$ cat src/rtl/pc_ctrl_pkg.sv
// Shared encodings for the PC-update sequencer: mux selects, states, cause codes,
// the latched instruction class and the branch-taken helper.
package pc_ctrl_pkg;

    localparam logic [2:0] PCSEL_SEQ = 3'd0;
    localparam logic [2:0] PCSEL_BR  = 3'd1;
    localparam logic [2:0] PCSEL_JMP = 3'd2;
    localparam logic [2:0] PCSEL_REG = 3'd3;
    localparam logic [2:0] PCSEL_EXC = 3'd4;

    localparam int unsigned CAUSE_NONE = 0;
    localparam int unsigned CAUSE_ILL  = 1;
    localparam int unsigned CAUSE_OVF  = 2;
    localparam int unsigned CAUSE_IRQ  = 3;

    typedef enum logic [2:0] {
        FETCH    = 3'd0,
        DECODE   = 3'd1,
        EXECUTE  = 3'd2,
        COMPLETE = 3'd3,
        EXCEPT   = 3'd4
    } pc_state_t;

    typedef struct packed {
        logic beq;
        logic bne;
        logic j;
        logic jr;
    } op_class_t;

    function automatic logic branch_taken(input op_class_t cls, input logic zero);
        return (cls.beq & zero) | (cls.bne & ~zero);
    endfunction

endpackage

$ cat src/rtl/pc_irq_pending.sv
// Pending-interrupt flag: set by any irq cycle, cleared by ack or exception take.
// A set in the same cycle as a clear keeps the flag set.
module pc_irq_pending (
    input  logic clk,
    input  logic rst_n,
    input  logic irq,
    input  logic irq_ack,
    input  logic take,
    output logic pend
);

    always_ff @(posedge clk or negedge rst_n) begin
        if (!rst_n) begin
            pend <= 1'b0;
        end else if (irq) begin
            pend <= 1'b1;
        end else if (irq_ack || take) begin
            pend <= 1'b0;
        end
    end

endmodule

$ cat src/rtl/pc_source_ctrl.sv
// Multicycle PC-source sequencer: registered pc_sel / pc_write / epc_write and cause.
// Optional PC_PERF_CNT_EN adds retired_cnt and taken_cnt performance counters.
//
// state    | meaning
// FETCH    | wait for mem_ready (PC+4 write) or take a pending IRQ
// DECODE   | latch instruction class, trap illegal opcodes
// EXECUTE  | resolve overflow / jr / j / branch, single cycle
// COMPLETE | wait for instr_done from main control
// EXCEPT   | load exception vector into PC, current PC into EPC
module pc_source_ctrl
    import pc_ctrl_pkg::*;
#(
    parameter int CAUSE_W          = 2,
    parameter int PEND_CLR_ON_TAKE = 1
) (
    input  logic               clk,
    input  logic               rst_n,
    input  logic               mem_ready,
    input  logic               is_beq,
    input  logic               is_bne,
    input  logic               is_j,
    input  logic               is_jr,
    input  logic               illegal_op,
    input  logic               alu_zero,
    input  logic               alu_ovf,
    input  logic               instr_done,
    input  logic               irq,
    input  logic               irq_ack,
    output logic [2:0]         pc_sel,
    output logic               pc_write,
    output logic               epc_write,
    output logic [CAUSE_W-1:0] cause,
    output logic [2:0]         state_o
`ifdef PC_PERF_CNT_EN
    ,
    output logic [31:0]        retired_cnt,
    output logic [31:0]        taken_cnt
`endif
);

    pc_state_t          state, state_nxt;
    op_class_t          op_class, op_class_nxt;
    logic [2:0]         pc_sel_nxt;
    logic               pc_write_nxt, epc_write_nxt;
    logic [CAUSE_W-1:0] cause_nxt;
    logic               irq_pend, irq_take, enter_exc;

    pc_irq_pending u_irq_pending (
        .clk     (clk),
        .rst_n   (rst_n),
        .irq     (irq),
        .irq_ack (irq_ack),
        .take    (irq_take),
        .pend    (irq_pend)
    );

    always_ff @(posedge clk or negedge rst_n) begin
        if (!rst_n) begin
            state     <= FETCH;
            op_class  <= '0;
            pc_sel    <= PCSEL_SEQ;
            pc_write  <= 1'b0;
            epc_write <= 1'b0;
            cause     <= '0;
        end else begin
            state     <= state_nxt;
            op_class  <= op_class_nxt;
            pc_sel    <= pc_sel_nxt;
            pc_write  <= pc_write_nxt;
            epc_write <= epc_write_nxt;
            cause     <= cause_nxt;
        end
    end

    always_comb begin
        state_nxt     = state;
        op_class_nxt  = op_class;
        pc_sel_nxt    = PCSEL_SEQ;
        pc_write_nxt  = 1'b0;
        epc_write_nxt = 1'b0;
        cause_nxt     = cause;
        irq_take      = 1'b0;
        enter_exc     = 1'b0;
        case (state)
            FETCH: begin
                if (irq_pend) begin
                    enter_exc = 1'b1;
                    cause_nxt = CAUSE_W'(CAUSE_IRQ);
                    irq_take  = (PEND_CLR_ON_TAKE != 0);
                end else if (mem_ready) begin
                    state_nxt    = DECODE;
                    pc_write_nxt = 1'b1;
                end
            end
            DECODE: begin
                op_class_nxt = '{beq: is_beq, bne: is_bne, j: is_j, jr: is_jr};
                if (illegal_op) begin
                    enter_exc = 1'b1;
                    cause_nxt = CAUSE_W'(CAUSE_ILL);
                end else begin
                    state_nxt = EXECUTE;
                end
            end
            EXECUTE: begin
                state_nxt = COMPLETE;
                if (alu_ovf) begin
                    enter_exc = 1'b1;
                    cause_nxt = CAUSE_W'(CAUSE_OVF);
                end else if (op_class.jr) begin
                    pc_sel_nxt   = PCSEL_REG;
                    pc_write_nxt = 1'b1;
                end else if (op_class.j) begin
                    pc_sel_nxt   = PCSEL_JMP;
                    pc_write_nxt = 1'b1;
                end else if (branch_taken(op_class, alu_zero)) begin
                    pc_sel_nxt   = PCSEL_BR;
                    pc_write_nxt = 1'b1;
                end
            end
            COMPLETE: begin
                if (instr_done) state_nxt = FETCH;
            end
            EXCEPT: begin
                state_nxt = FETCH;
            end
            default: begin
                state_nxt = FETCH;
            end
        endcase
        // Exception pulses are registered on entry so they are visible during EXCEPT.
        if (enter_exc) begin
            state_nxt     = EXCEPT;
            pc_sel_nxt    = PCSEL_EXC;
            pc_write_nxt  = 1'b1;
            epc_write_nxt = 1'b1;
        end
    end

    assign state_o = state;

`ifdef PC_PERF_CNT_EN
    always_ff @(posedge clk or negedge rst_n) begin
        if (!rst_n) begin
            retired_cnt <= '0;
            taken_cnt   <= '0;
        end else begin
            if (state == COMPLETE && instr_done) retired_cnt <= retired_cnt + 32'd1;
            if (state == EXECUTE && pc_write_nxt && !alu_ovf) taken_cnt <= taken_cnt + 32'd1;
        end
    end
`endif

endmodule

$ cat config.mk
export PLATFORM = asap7
export DESIGN_NAME = pc_source_ctrl
export DESIGN_NICKNAME = d
export VERILOG_FILES = /design/src/rtl/pc_ctrl_pkg.sv /design/src/rtl/pc_irq_pending.sv /design/src/rtl/pc_source_ctrl.sv
export SDC_FILE = /design/constraint.sdc
export NUM_CORES = 1
export LEC_CHECK = 0
export ABC_AREA = 1
export BUFFER_PORTS_ARGS = -buffer_cell BUFx4_ASAP7_75t_R
export CAP_MARGIN = 30
export CORE_MARGIN = 1
export CORE_UTILIZATION = 52
export CORNER = WC
export CTS_CLUSTER_SIZE = 40
export DETAILED_ROUTE_END_ITERATION = 6
export MAX_ROUTING_LAYER = M5
export PLACE_DENSITY_LB_ADDON = 0.25
export SLEW_MARGIN = 20
export SYNTH_ARGS = -nofsm -noshare
export SYNTH_HDL_FRONTEND = slang
export SYNTH_SLANG_ARGS = --single-unit
$ cat constraint.sdc
# times in ps, capacitances in fF
create_clock -name clk -period 390 [get_ports clk]
set_input_delay 58.5 -clock clk [delete_from_list [all_inputs] [get_ports clk]]
set_output_delay 58.5 -clock clk [all_outputs]
set_load 5 [all_outputs]
==> results of run 1 <==
## sequential cells by signal, indices dropped and copies added (netlist names)
signal              cells
op_class                4
state_o                 3
cause                   2
pc_sel                  2
epc_write               1
pc_write                1
u_irq_pending.pend      1
## power breakdown
part | leakage [nW] | internal (mW) | switching [mW]
sequential | 31.9 | 0.0509 | 0.0125
combinational | 115 | 0.0491 | 0.0686
clock | 2.83 | 0.00618 | 0.00956
total | 150 | 0.106 | 0.0907
## layer usage
layer	vias to the layer above	global-route usage, %	part of all wire [%]
M3	46	11.4	49
M4	10	2.43	7.9
M1	303	-	-
M2	397	13.2	38
M6	0	-	0
M7	-	-	0
M5	0	1.99	4.5
## cell usage after synthesis (all sizes together)
master     instances
TIEHI              1
OAI21              3
NOR2              11
AND2               3
NAND2             10
BUF                2
INV               18
OA21               1
NOR3               3
AOI21              2
OR3                4
AO21               5
DFFASRHQN         14
AO31               1
NAND3              2
## layout make-up
class	count	area (µm²)
clock buffer	3	0.219
fill	124	5.93
inverter	18	0.948
multi-input combinational	45	4.91
sequential	14	5.31
tap	34	0.991
tie	14	0.612
timing repair buffer	24	2.39
## timing repair
item | in CTS | in global routing
endpoints found under the hold margin | 14 | 0
hold buffers | 1 | 0
setup endpoints to repair | 0 | 0
## critical path: cells and delay by family, from the launching register on
kind	cells	cell delay, ps
flip-flops	1	136
buffers and inverters	2	93
## path summary, 6_finish.rpt
check                      depth (start not counted)            endpoint  slack (ps)
setup reg to reg                                   5            pc_write          52
min in group clk                                   2  u_irq_pending.pend          34
hold / removal                                     2         op_class[1]          20
max in group asynchronous                          2            cause[1]         347
hold reg to reg                                    1            cause[0]          83
setup / recovery                                   2          state_o[2]          41
## metrics by stage
step / hold slack, ps / instance area, µm² / utilization (%) / instances / power, mW
after floorplan: 30.3 / 12.1 / - / 93 / 0.161
after global placement: 68.8 / 15.1 / 70.8 / 148 / 0.181
after detailed placement: 69.4 / 15.1 / 70.8 / 148 / 0.183
after CTS: 18.4 / 15.4 / 72.2 / 152 / 0.199
after global routing: 18.2 / 15.4 / 72.2 / 152 / 0.205
final: 20.1 / 15.4 / 72.2 / 152 / 0.197
## kinds of logic after synthesis
logic type	after synthesis	synth area share [%]
buffers and inverters	20	11.1
other	1	0.379
AND/OR/NAND/NOR	33	30.8
flip-flops	14	46.0
AO/OA/AOI/OAI	12	11.7
## cells in the final DEF (no fill, tap or decap)
cell type     n
INVx1        15
NAND3x1       2
AO21x1        5
OR3x2         1
NAND2x2       4
TIEHIx1      14
DFFASRHQNx1  14
AND2x2        3
BUFx4        22
OR3x1         3
OAI21x1       3
BUFx2         5
NAND2x1       6
AOI21x1       2
NOR3x1        3
NOR2x2        1
AO31x2        1
NOR2x1       10
OA21x2        1
INVx8         1
INVx3         2
==> impl_metrics.yaml, run 1 <==
global_routing:
  grt.overflow.total: 0
  grt_pass1_wl_um: 334
  grt_max_degree: 15
  track_usage_pct: 7.71
  grt_pass1_vias: 798
job:
  drv_cap: 0
yosys:
  synth_seq_cells: 14
  synth_cell_types: 21
  netlist_instances: 80
  synth_top_area_cell: "DFFASRHQNx1"
  netlist_area_um2: 11.5
  synth_top_area_share_pct: 46.0
  syn_area_per_cell_um2: 0.144
  ys_seq_area_share_pct: 46.0
  yosysWarningCount: 1
  synth.area.top_cells: "DFFASRHQNx1 (46%), NOR2x1 (7.6%), INVx1 (5.7%), NAND2x2 (5.1%), NAND2x1 (4.5%)"
sta:
  fin_crit_ps: 349
  finalSetupViolCount: 0
  skew_ps: 2.91
  worst_slack_ps: 41.4
  period_share_pct: 89.4
  max_freq_mhz: 2870
  hold_violations: 0
  worst_pin_slew_ps: 107
  finalMaxSlewViolations: 0
  slew_headroom_pct: 66.4
  finalSetupTns_ps: 0
  rsz0062_at_grt: "false"
placement:
  post-place-ws_ps: 55.4
  portBuffers: 22
  dp_hpwl_um: 157
  gp_congestion: 0.541
detailed_routing:
  first_pass_iters: 2
  vias: 756
  m4_length_um: 14
  m2Wirelength_um: 67
  drt_wl_total_um: 178
  drtAntennaViolNets: 0
  dr.first_iter.drc_count: 22
  wire_per_inst_um: 1.17
  m3_length_um: 88
  viasPerCell: 4.97
  route.detailed.drc: 0
critical_path:
  slowest_delay_ps: 136
  crit_chain: "INVx1 -> BUFx4"
  critical_path.endpoint_type: "output port"
  crit_path_top_delay_cell: "DFFASRHQNx1"
  start_kind: "flip-flop"
  setup.worst_path.start: "state_o[2]"
  worstPathArrival_ps: 290
  crit_fanout: 4
  required_ps: 332
  rr_startpoint: "state_o[2]"
  path_class: "reg2out"
clock_tree:
  clk_pin_slew_worst_paths_ps: 36
  cts_buffers: 3
  worstSkewPairLatency_ps: 60
  cts_tree: "built"
  cts_setup_buffers: 0
  ctsLongestPathBuffers: 2
  cts-resized-gates: 0
  clock-sinks: 14
  h-tree-depth: 1
  root_buffer: "BUFx2"
floorplanning:
  ios: 23
  die_width_um: 6.71
  placeableCoreArea_um2: 21.3
  initial_core_util_pct: 54.2
  die-area_um2: 45.1
  row_count: 17
  fp.dieH_um: 6.71
cells_and_area:
  antenna-diode-count: 0
  final_nets: 133
  drive_gt1_share_pct: 34.7
  syn2layout_area_growth_pct: 33.2
outcome:
  outcome: "completed"
hold_path:
  hold_class: "in2async"
pwr:
  powerDensity_nw_per_um2: 12800
  power_leakage_nw: 150
  ir_worst_vdd_v: 0.00557
Power figures use the tool's default switching activity.
==> run 2: changes to the inputs <==
Settings changed: CAP_MARGIN 30 to 40, PLACE_DENSITY set to 0.79, PLACE_DENSITY_LB_ADDON 0.25 to unset.
==> impl_metrics.yaml, run 2 (synthesis results as in run 1) <==
critical_path:
  cp_top_family: "flip-flops"
  crit_fanout: 4
  worstPathArrival_ps: 293
  critPathBufInv: 2
  slowest_delay_ps: 138
  critical_path.endpoint_type: "output port"
  crit_chain: "INVx1 -> BUFx4"
  start_kind: "flip-flop"
  required_ps: 332
  crit_path_top_delay_cell: "DFFASRHQNx1"
  path_class: "reg2out"
detailed_routing:
  route.detailed.drc: 0
  dr.first_iter.drc_count: 6
  drt_wl_total_um: 175
  drtAntennaViolNets: 0
  wire_per_inst_um: 1.14
  vias: 737
  first_pass_iters: 2
  viasPerCell: 4.82
cells_and_area:
  multiInputGateArea_um2: 4.91
  drive_gt1_share_pct: 35.3
  fin_cells: 153
  largest_reg_flops: 4
  seqCellArea_um2: 5.31
  fillers: 114
  top_register: "op_class"
  antenna-diode-count: 0
  syn2layout_area_growth_pct: 34.7
  mostFrequentLayoutCell: "BUFx4"
  final_nets: 133
  final_cell_mix: "BUFx4 (22), INVx1 (15), DFFASRHQNx1 (14), TIEHIx1 (14), NOR2x1 (10)"
pwr:
  power_leakage_nw: 153
  clockPowerShare_pct: 11.6
  ir_worst_vdd_v: 0.00541
  seqPwrFrac_pct: 31.1
  p_comb_share_pct: 57.4
  power.switching_uw: 91.9
  powerDensity_nw_per_um2: 13200
  swShare_pct: 44.9
  p_int_uw: 113
clock_tree:
  cts_tree: "built"
  root_buffer: "BUFx2"
  h-tree-depth: 1
  ctsLongestPathBuffers: 2
  clk_pin_slew_worst_paths_ps: 41
  clock-sinks: 14
  worstSkewPairLatency_ps: 63
  cts_buffers: 3
global_routing:
  grt.overflow.total: 0
  grtUsagem2_pct: 11.5
  grt_pass1_wl_um: 314
  gr-max-usage-layer: "M2"
  grt_max_degree: 15
  grt_pass1_vias: 750
  use_m4_pct: 2.62
  m3_usage_pct: 10.6
  track_usage_pct: 7.33
sta:
  fin_crit_ps: 352
  max_freq_mhz: 2840
  period_share_pct: 90.2
  finalSetupTns_ps: 0
  worst_pin_slew_ps: 109
  finalSetupViolCount: 0
  hold_violations: 0
  rsz0062_at_grt: "false"
  skew_ps: 5.12
  slew_headroom_pct: 65.9
  finalMaxSlewViolations: 0
floorplanning:
  die_width_um: 6.71
  row_count: 17
  initial_core_util_pct: 54.2
  fp.dieH_um: 6.71
  placeableCoreArea_um2: 21.3
  ios: 23
  die-area_um2: 45.1
job:
  drv_cap: 0
placement:
  dp_hpwl_um: 146
  place_inst: 148
  gp_congestion: 0.531
  portBuffers: 22
outcome:
  outcome: "completed"
hold_path:
  hold_class: "in2async"
run 2: changes by cell type in the layout (fill, tap and decap cells not counted), sizes merged:
cell	delta
BUF	+1
run 2: metal layers:
layer / routed length, µm / share of wire, % / vias to the layer above
M1: - / - / 304
M2: 67 / 38 / 376
M3: 78 / 45 / 42
M4: 17 / 9.7 / 15
M5: 11 / 6.3 / 0
M6: 0 / 0 / 0
M7: 0 / 0 / -
run 2: per-stage QoR:
stage | hold WS (ps) | util [%] | cell area (µm²) | total power [mW] | setup slack (ps)
after floorplan | 30.3 | - | 12.1 | 0.161 | 49.3
after global placement | 69.3 | 70.8 | 15.1 | 0.181 | 57.3
after detailed placement | 69.5 | 70.8 | 15.1 | 0.182 | 53.8
after CTS | 16.6 | 73.0 | 15.6 | 0.206 | 37.4
after global routing | 15.1 | 73.0 | 15.6 | 0.212 | 31.5
final | 15.6 | 73.0 | 15.6 | 0.205 | 38.2
run 2: layout make-up:
cell class / instances / share of cell area [%]
multi-input combinational: 45 / 31.6
clock buffer: 4 / 2.53
tie: 14 / 3.94
sequential: 14 / 34.1
inverter: 18 / 6.09
tap: 34 / 6.37
timing repair buffer: 24 / 15.4
run 2: power by group through the flow:
stage / Combinational [mW] / Sequential (mW) / Clock, mW
2_1_floorplan: 0.0971 / 0.0638 / 0
3_3_place_gp: 0.117 / 0.0644 / 0
3_5_place_dp: 0.118 / 0.0645 / 0
4_1_cts: 0.118 / 0.0637 / 0.0238
5_1_grt: 0.123 / 0.0644 / 0.0248
6_report: 0.118 / 0.0636 / 0.0237
run 2: repair_timing:
item / in CTS / in global routing
endpoints found under the hold margin: 14 / 0
setup buffers: 0 / 0
gates resized for setup: 0 / 0
hold buffers: 1 / 0
run 2: worst paths after layout:
kind                                 endpoint  slack (ps)  startpoint  depth (start not counted)
min                               op_class[1]          16       rst_n                          2
max reg2reg                          pc_write          49  state_o[2]                          5
max                                state_o[2]          38  state_o[2]                          2
min reg2reg                          cause[0]          83    cause[0]                          1
min in group clk           u_irq_pending.pend          28         irq                          2
max in group asynchronous            cause[1]         351       rst_n                          2
==> run 3: changes to the inputs <==
Settings changed: PLACE_DENSITY 0.79 to 0.82.
==> impl_metrics.yaml, run 3 (synthesis results as in run 1) <==
global_routing:
  grt_max_degree: 15
  track_usage_pct: 7.67
  grt_pass1_wl_um: 316
  grt_pass1_vias: 761
  grt.overflow.total: 0
sta:
  finalSetupViolCount: 0
  skew_ps: 4.71
  fin_crit_ps: 351
  rsz0062_at_grt: "false"
  period_share_pct: 90.1
  finalSetupTns_ps: 0
  max_freq_mhz: 2850
  slew_headroom_pct: 67.5
  hold_violations: 0
  worst_pin_slew_ps: 104
  hold_ws_ps: 16.4
  finalMaxSlewViolations: 0
detailed_routing:
  drt_wl_total_um: 175
  vias: 714
  dr.first_iter.drc_count: 7
  route.detailed.drc: 0
  viasPerCell: 4.67
  drtAntennaViolNets: 0
  first_pass_iters: 3
  wire_per_inst_um: 1.14
pwr:
  total_power_uw: 205
  powerDensity_nw_per_um2: 13200
  ir_worst_vdd_v: 0.00547
  power_leakage_nw: 153
floorplanning:
  row_count: 17
  placeableCoreArea_um2: 21.3
  initial_core_util_pct: 54.2
  die-area_um2: 45.1
  die_width_um: 6.71
  ios: 23
  fp.dieH_um: 6.71
critical_path:
  start_kind: "flip-flop"
  crit_path_top_delay_cell: "DFFASRHQNx1"
  slowest_delay_ps: 137
  required_ps: 332
  crit_fanout: 4
  worstPathArrival_ps: 293
  path_class: "reg2out"
  cp_top_family: "flip-flops"
  critical_path.endpoint_type: "output port"
  crit_chain: "INVx1 -> BUFx4"
  critPathBufInv: 2
cells_and_area:
  antenna-diode-count: 0
  drive_gt1_share_pct: 35.3
  top_register: "op_class"
  syn2layout_area_growth_pct: 34.7
  final_cell_mix: "BUFx4 (22), INVx1 (15), DFFASRHQNx1 (14), TIEHIx1 (14), NOR2x1 (10)"
  final_nets: 133
  seqCellArea_um2: 5.31
  largest_reg_flops: 4
  mostFrequentLayoutCell: "BUFx4"
  multiInputGateArea_um2: 4.91
  fillers: 131
clock_tree:
  cts_buffers: 3
  cts_tree: "built"
  clk_pin_slew_worst_paths_ps: 40
  h-tree-depth: 1
  ctsLongestPathBuffers: 2
  clock-sinks: 14
  worstSkewPairLatency_ps: 63
  root_buffer: "BUFx2"
  cts_setup_buffers: 0
hold_path:
  hold_class: "in2async"
placement:
  portBuffers: 22
  dp_hpwl_um: 148
  gp_congestion: 0.500
outcome:
  outcome: "completed"
job:
  drv_cap: 0
## run 3: cell counts in the layout (fill, tap and decap cells not counted)
No cell type changed its count.
## run 3: layout make-up
type / instances / share of cell area (%)
Clock buffer: 4 / 2.53
Tie cell: 14 / 3.94
Inverter: 18 / 6.09
Sequential cell: 14 / 34.1
Timing Repair Buffer: 24 / 15.4
Tap cell: 34 / 6.37
Multi-Input combinational cell: 45 / 31.6
## run 3: stage by stage
step / cells / instance area [µm²] / setup WS (ps) / utilization [%]
2_1_floorplan: 93 / 12.1 / 49.3 / -
3_3_place_gp: 148 / 15.1 / 60.4 / 70.8
3_5_place_dp: 148 / 15.1 / 56.0 / 70.8
4_1_cts: 153 / 15.6 / 35.8 / 73.0
5_1_grt: 153 / 15.6 / 29.7 / 73.0
6_report: 153 / 15.6 / 38.7 / 73.0
## run 3: layer usage
metal | global-route usage, % | share of wire (%) | wire length, µm | vias up
M6 | - | 0 | 0 | 0
M2 | 11.7 | 37 | 65 | 358
M1 | - | - | - | 304
M3 | 11.0 | 47 | 82 | 37
M7 | - | 0 | 0 | -
M4 | 1.94 | 6.9 | 12 | 15
M5 | 4.58 | 8.6 | 15 | 0
## run 3: power by group
part           total (mW)  internal (mW)  switching, mW
clock              0.0239         0.0129         0.0110
combinational       0.118         0.0491         0.0683
sequential         0.0633         0.0508         0.0125
total               0.205          0.113         0.0918
## run 3: worst reg2reg max path, stage delays in order (launching register included)
cell	delay, ps
DFFASRHQNx1	132
NAND2x2	37
OR3x2	75
NAND2x2	35
INVx3	16
NAND2x2	16
## run 3: final timing paths
| check | start | endpoint | slack (ps) | cells past startpoint |
|---|---|---|---|---|
| worst max register to register | state_o[2] | pc_write | 51 | 5 |
| worst max-delay path | state_o[2] | state_o[2] | 39 | 2 |
| worst min register to register | cause[0] | cause[0] | 84 | 1 |
| max in group asynchronous | rst_n | op_class[2] | 351 | 2 |
| worst min-delay path | rst_n | cause[0] | 16 | 2 |
| min in group clk | irq | u_irq_pending.pend | 28 | 2 |
## run 3: what timing repair did
item                      CTS  global route
hold endpoints to repair   14             0
hold buffers                1             0
resized for setup           0             0
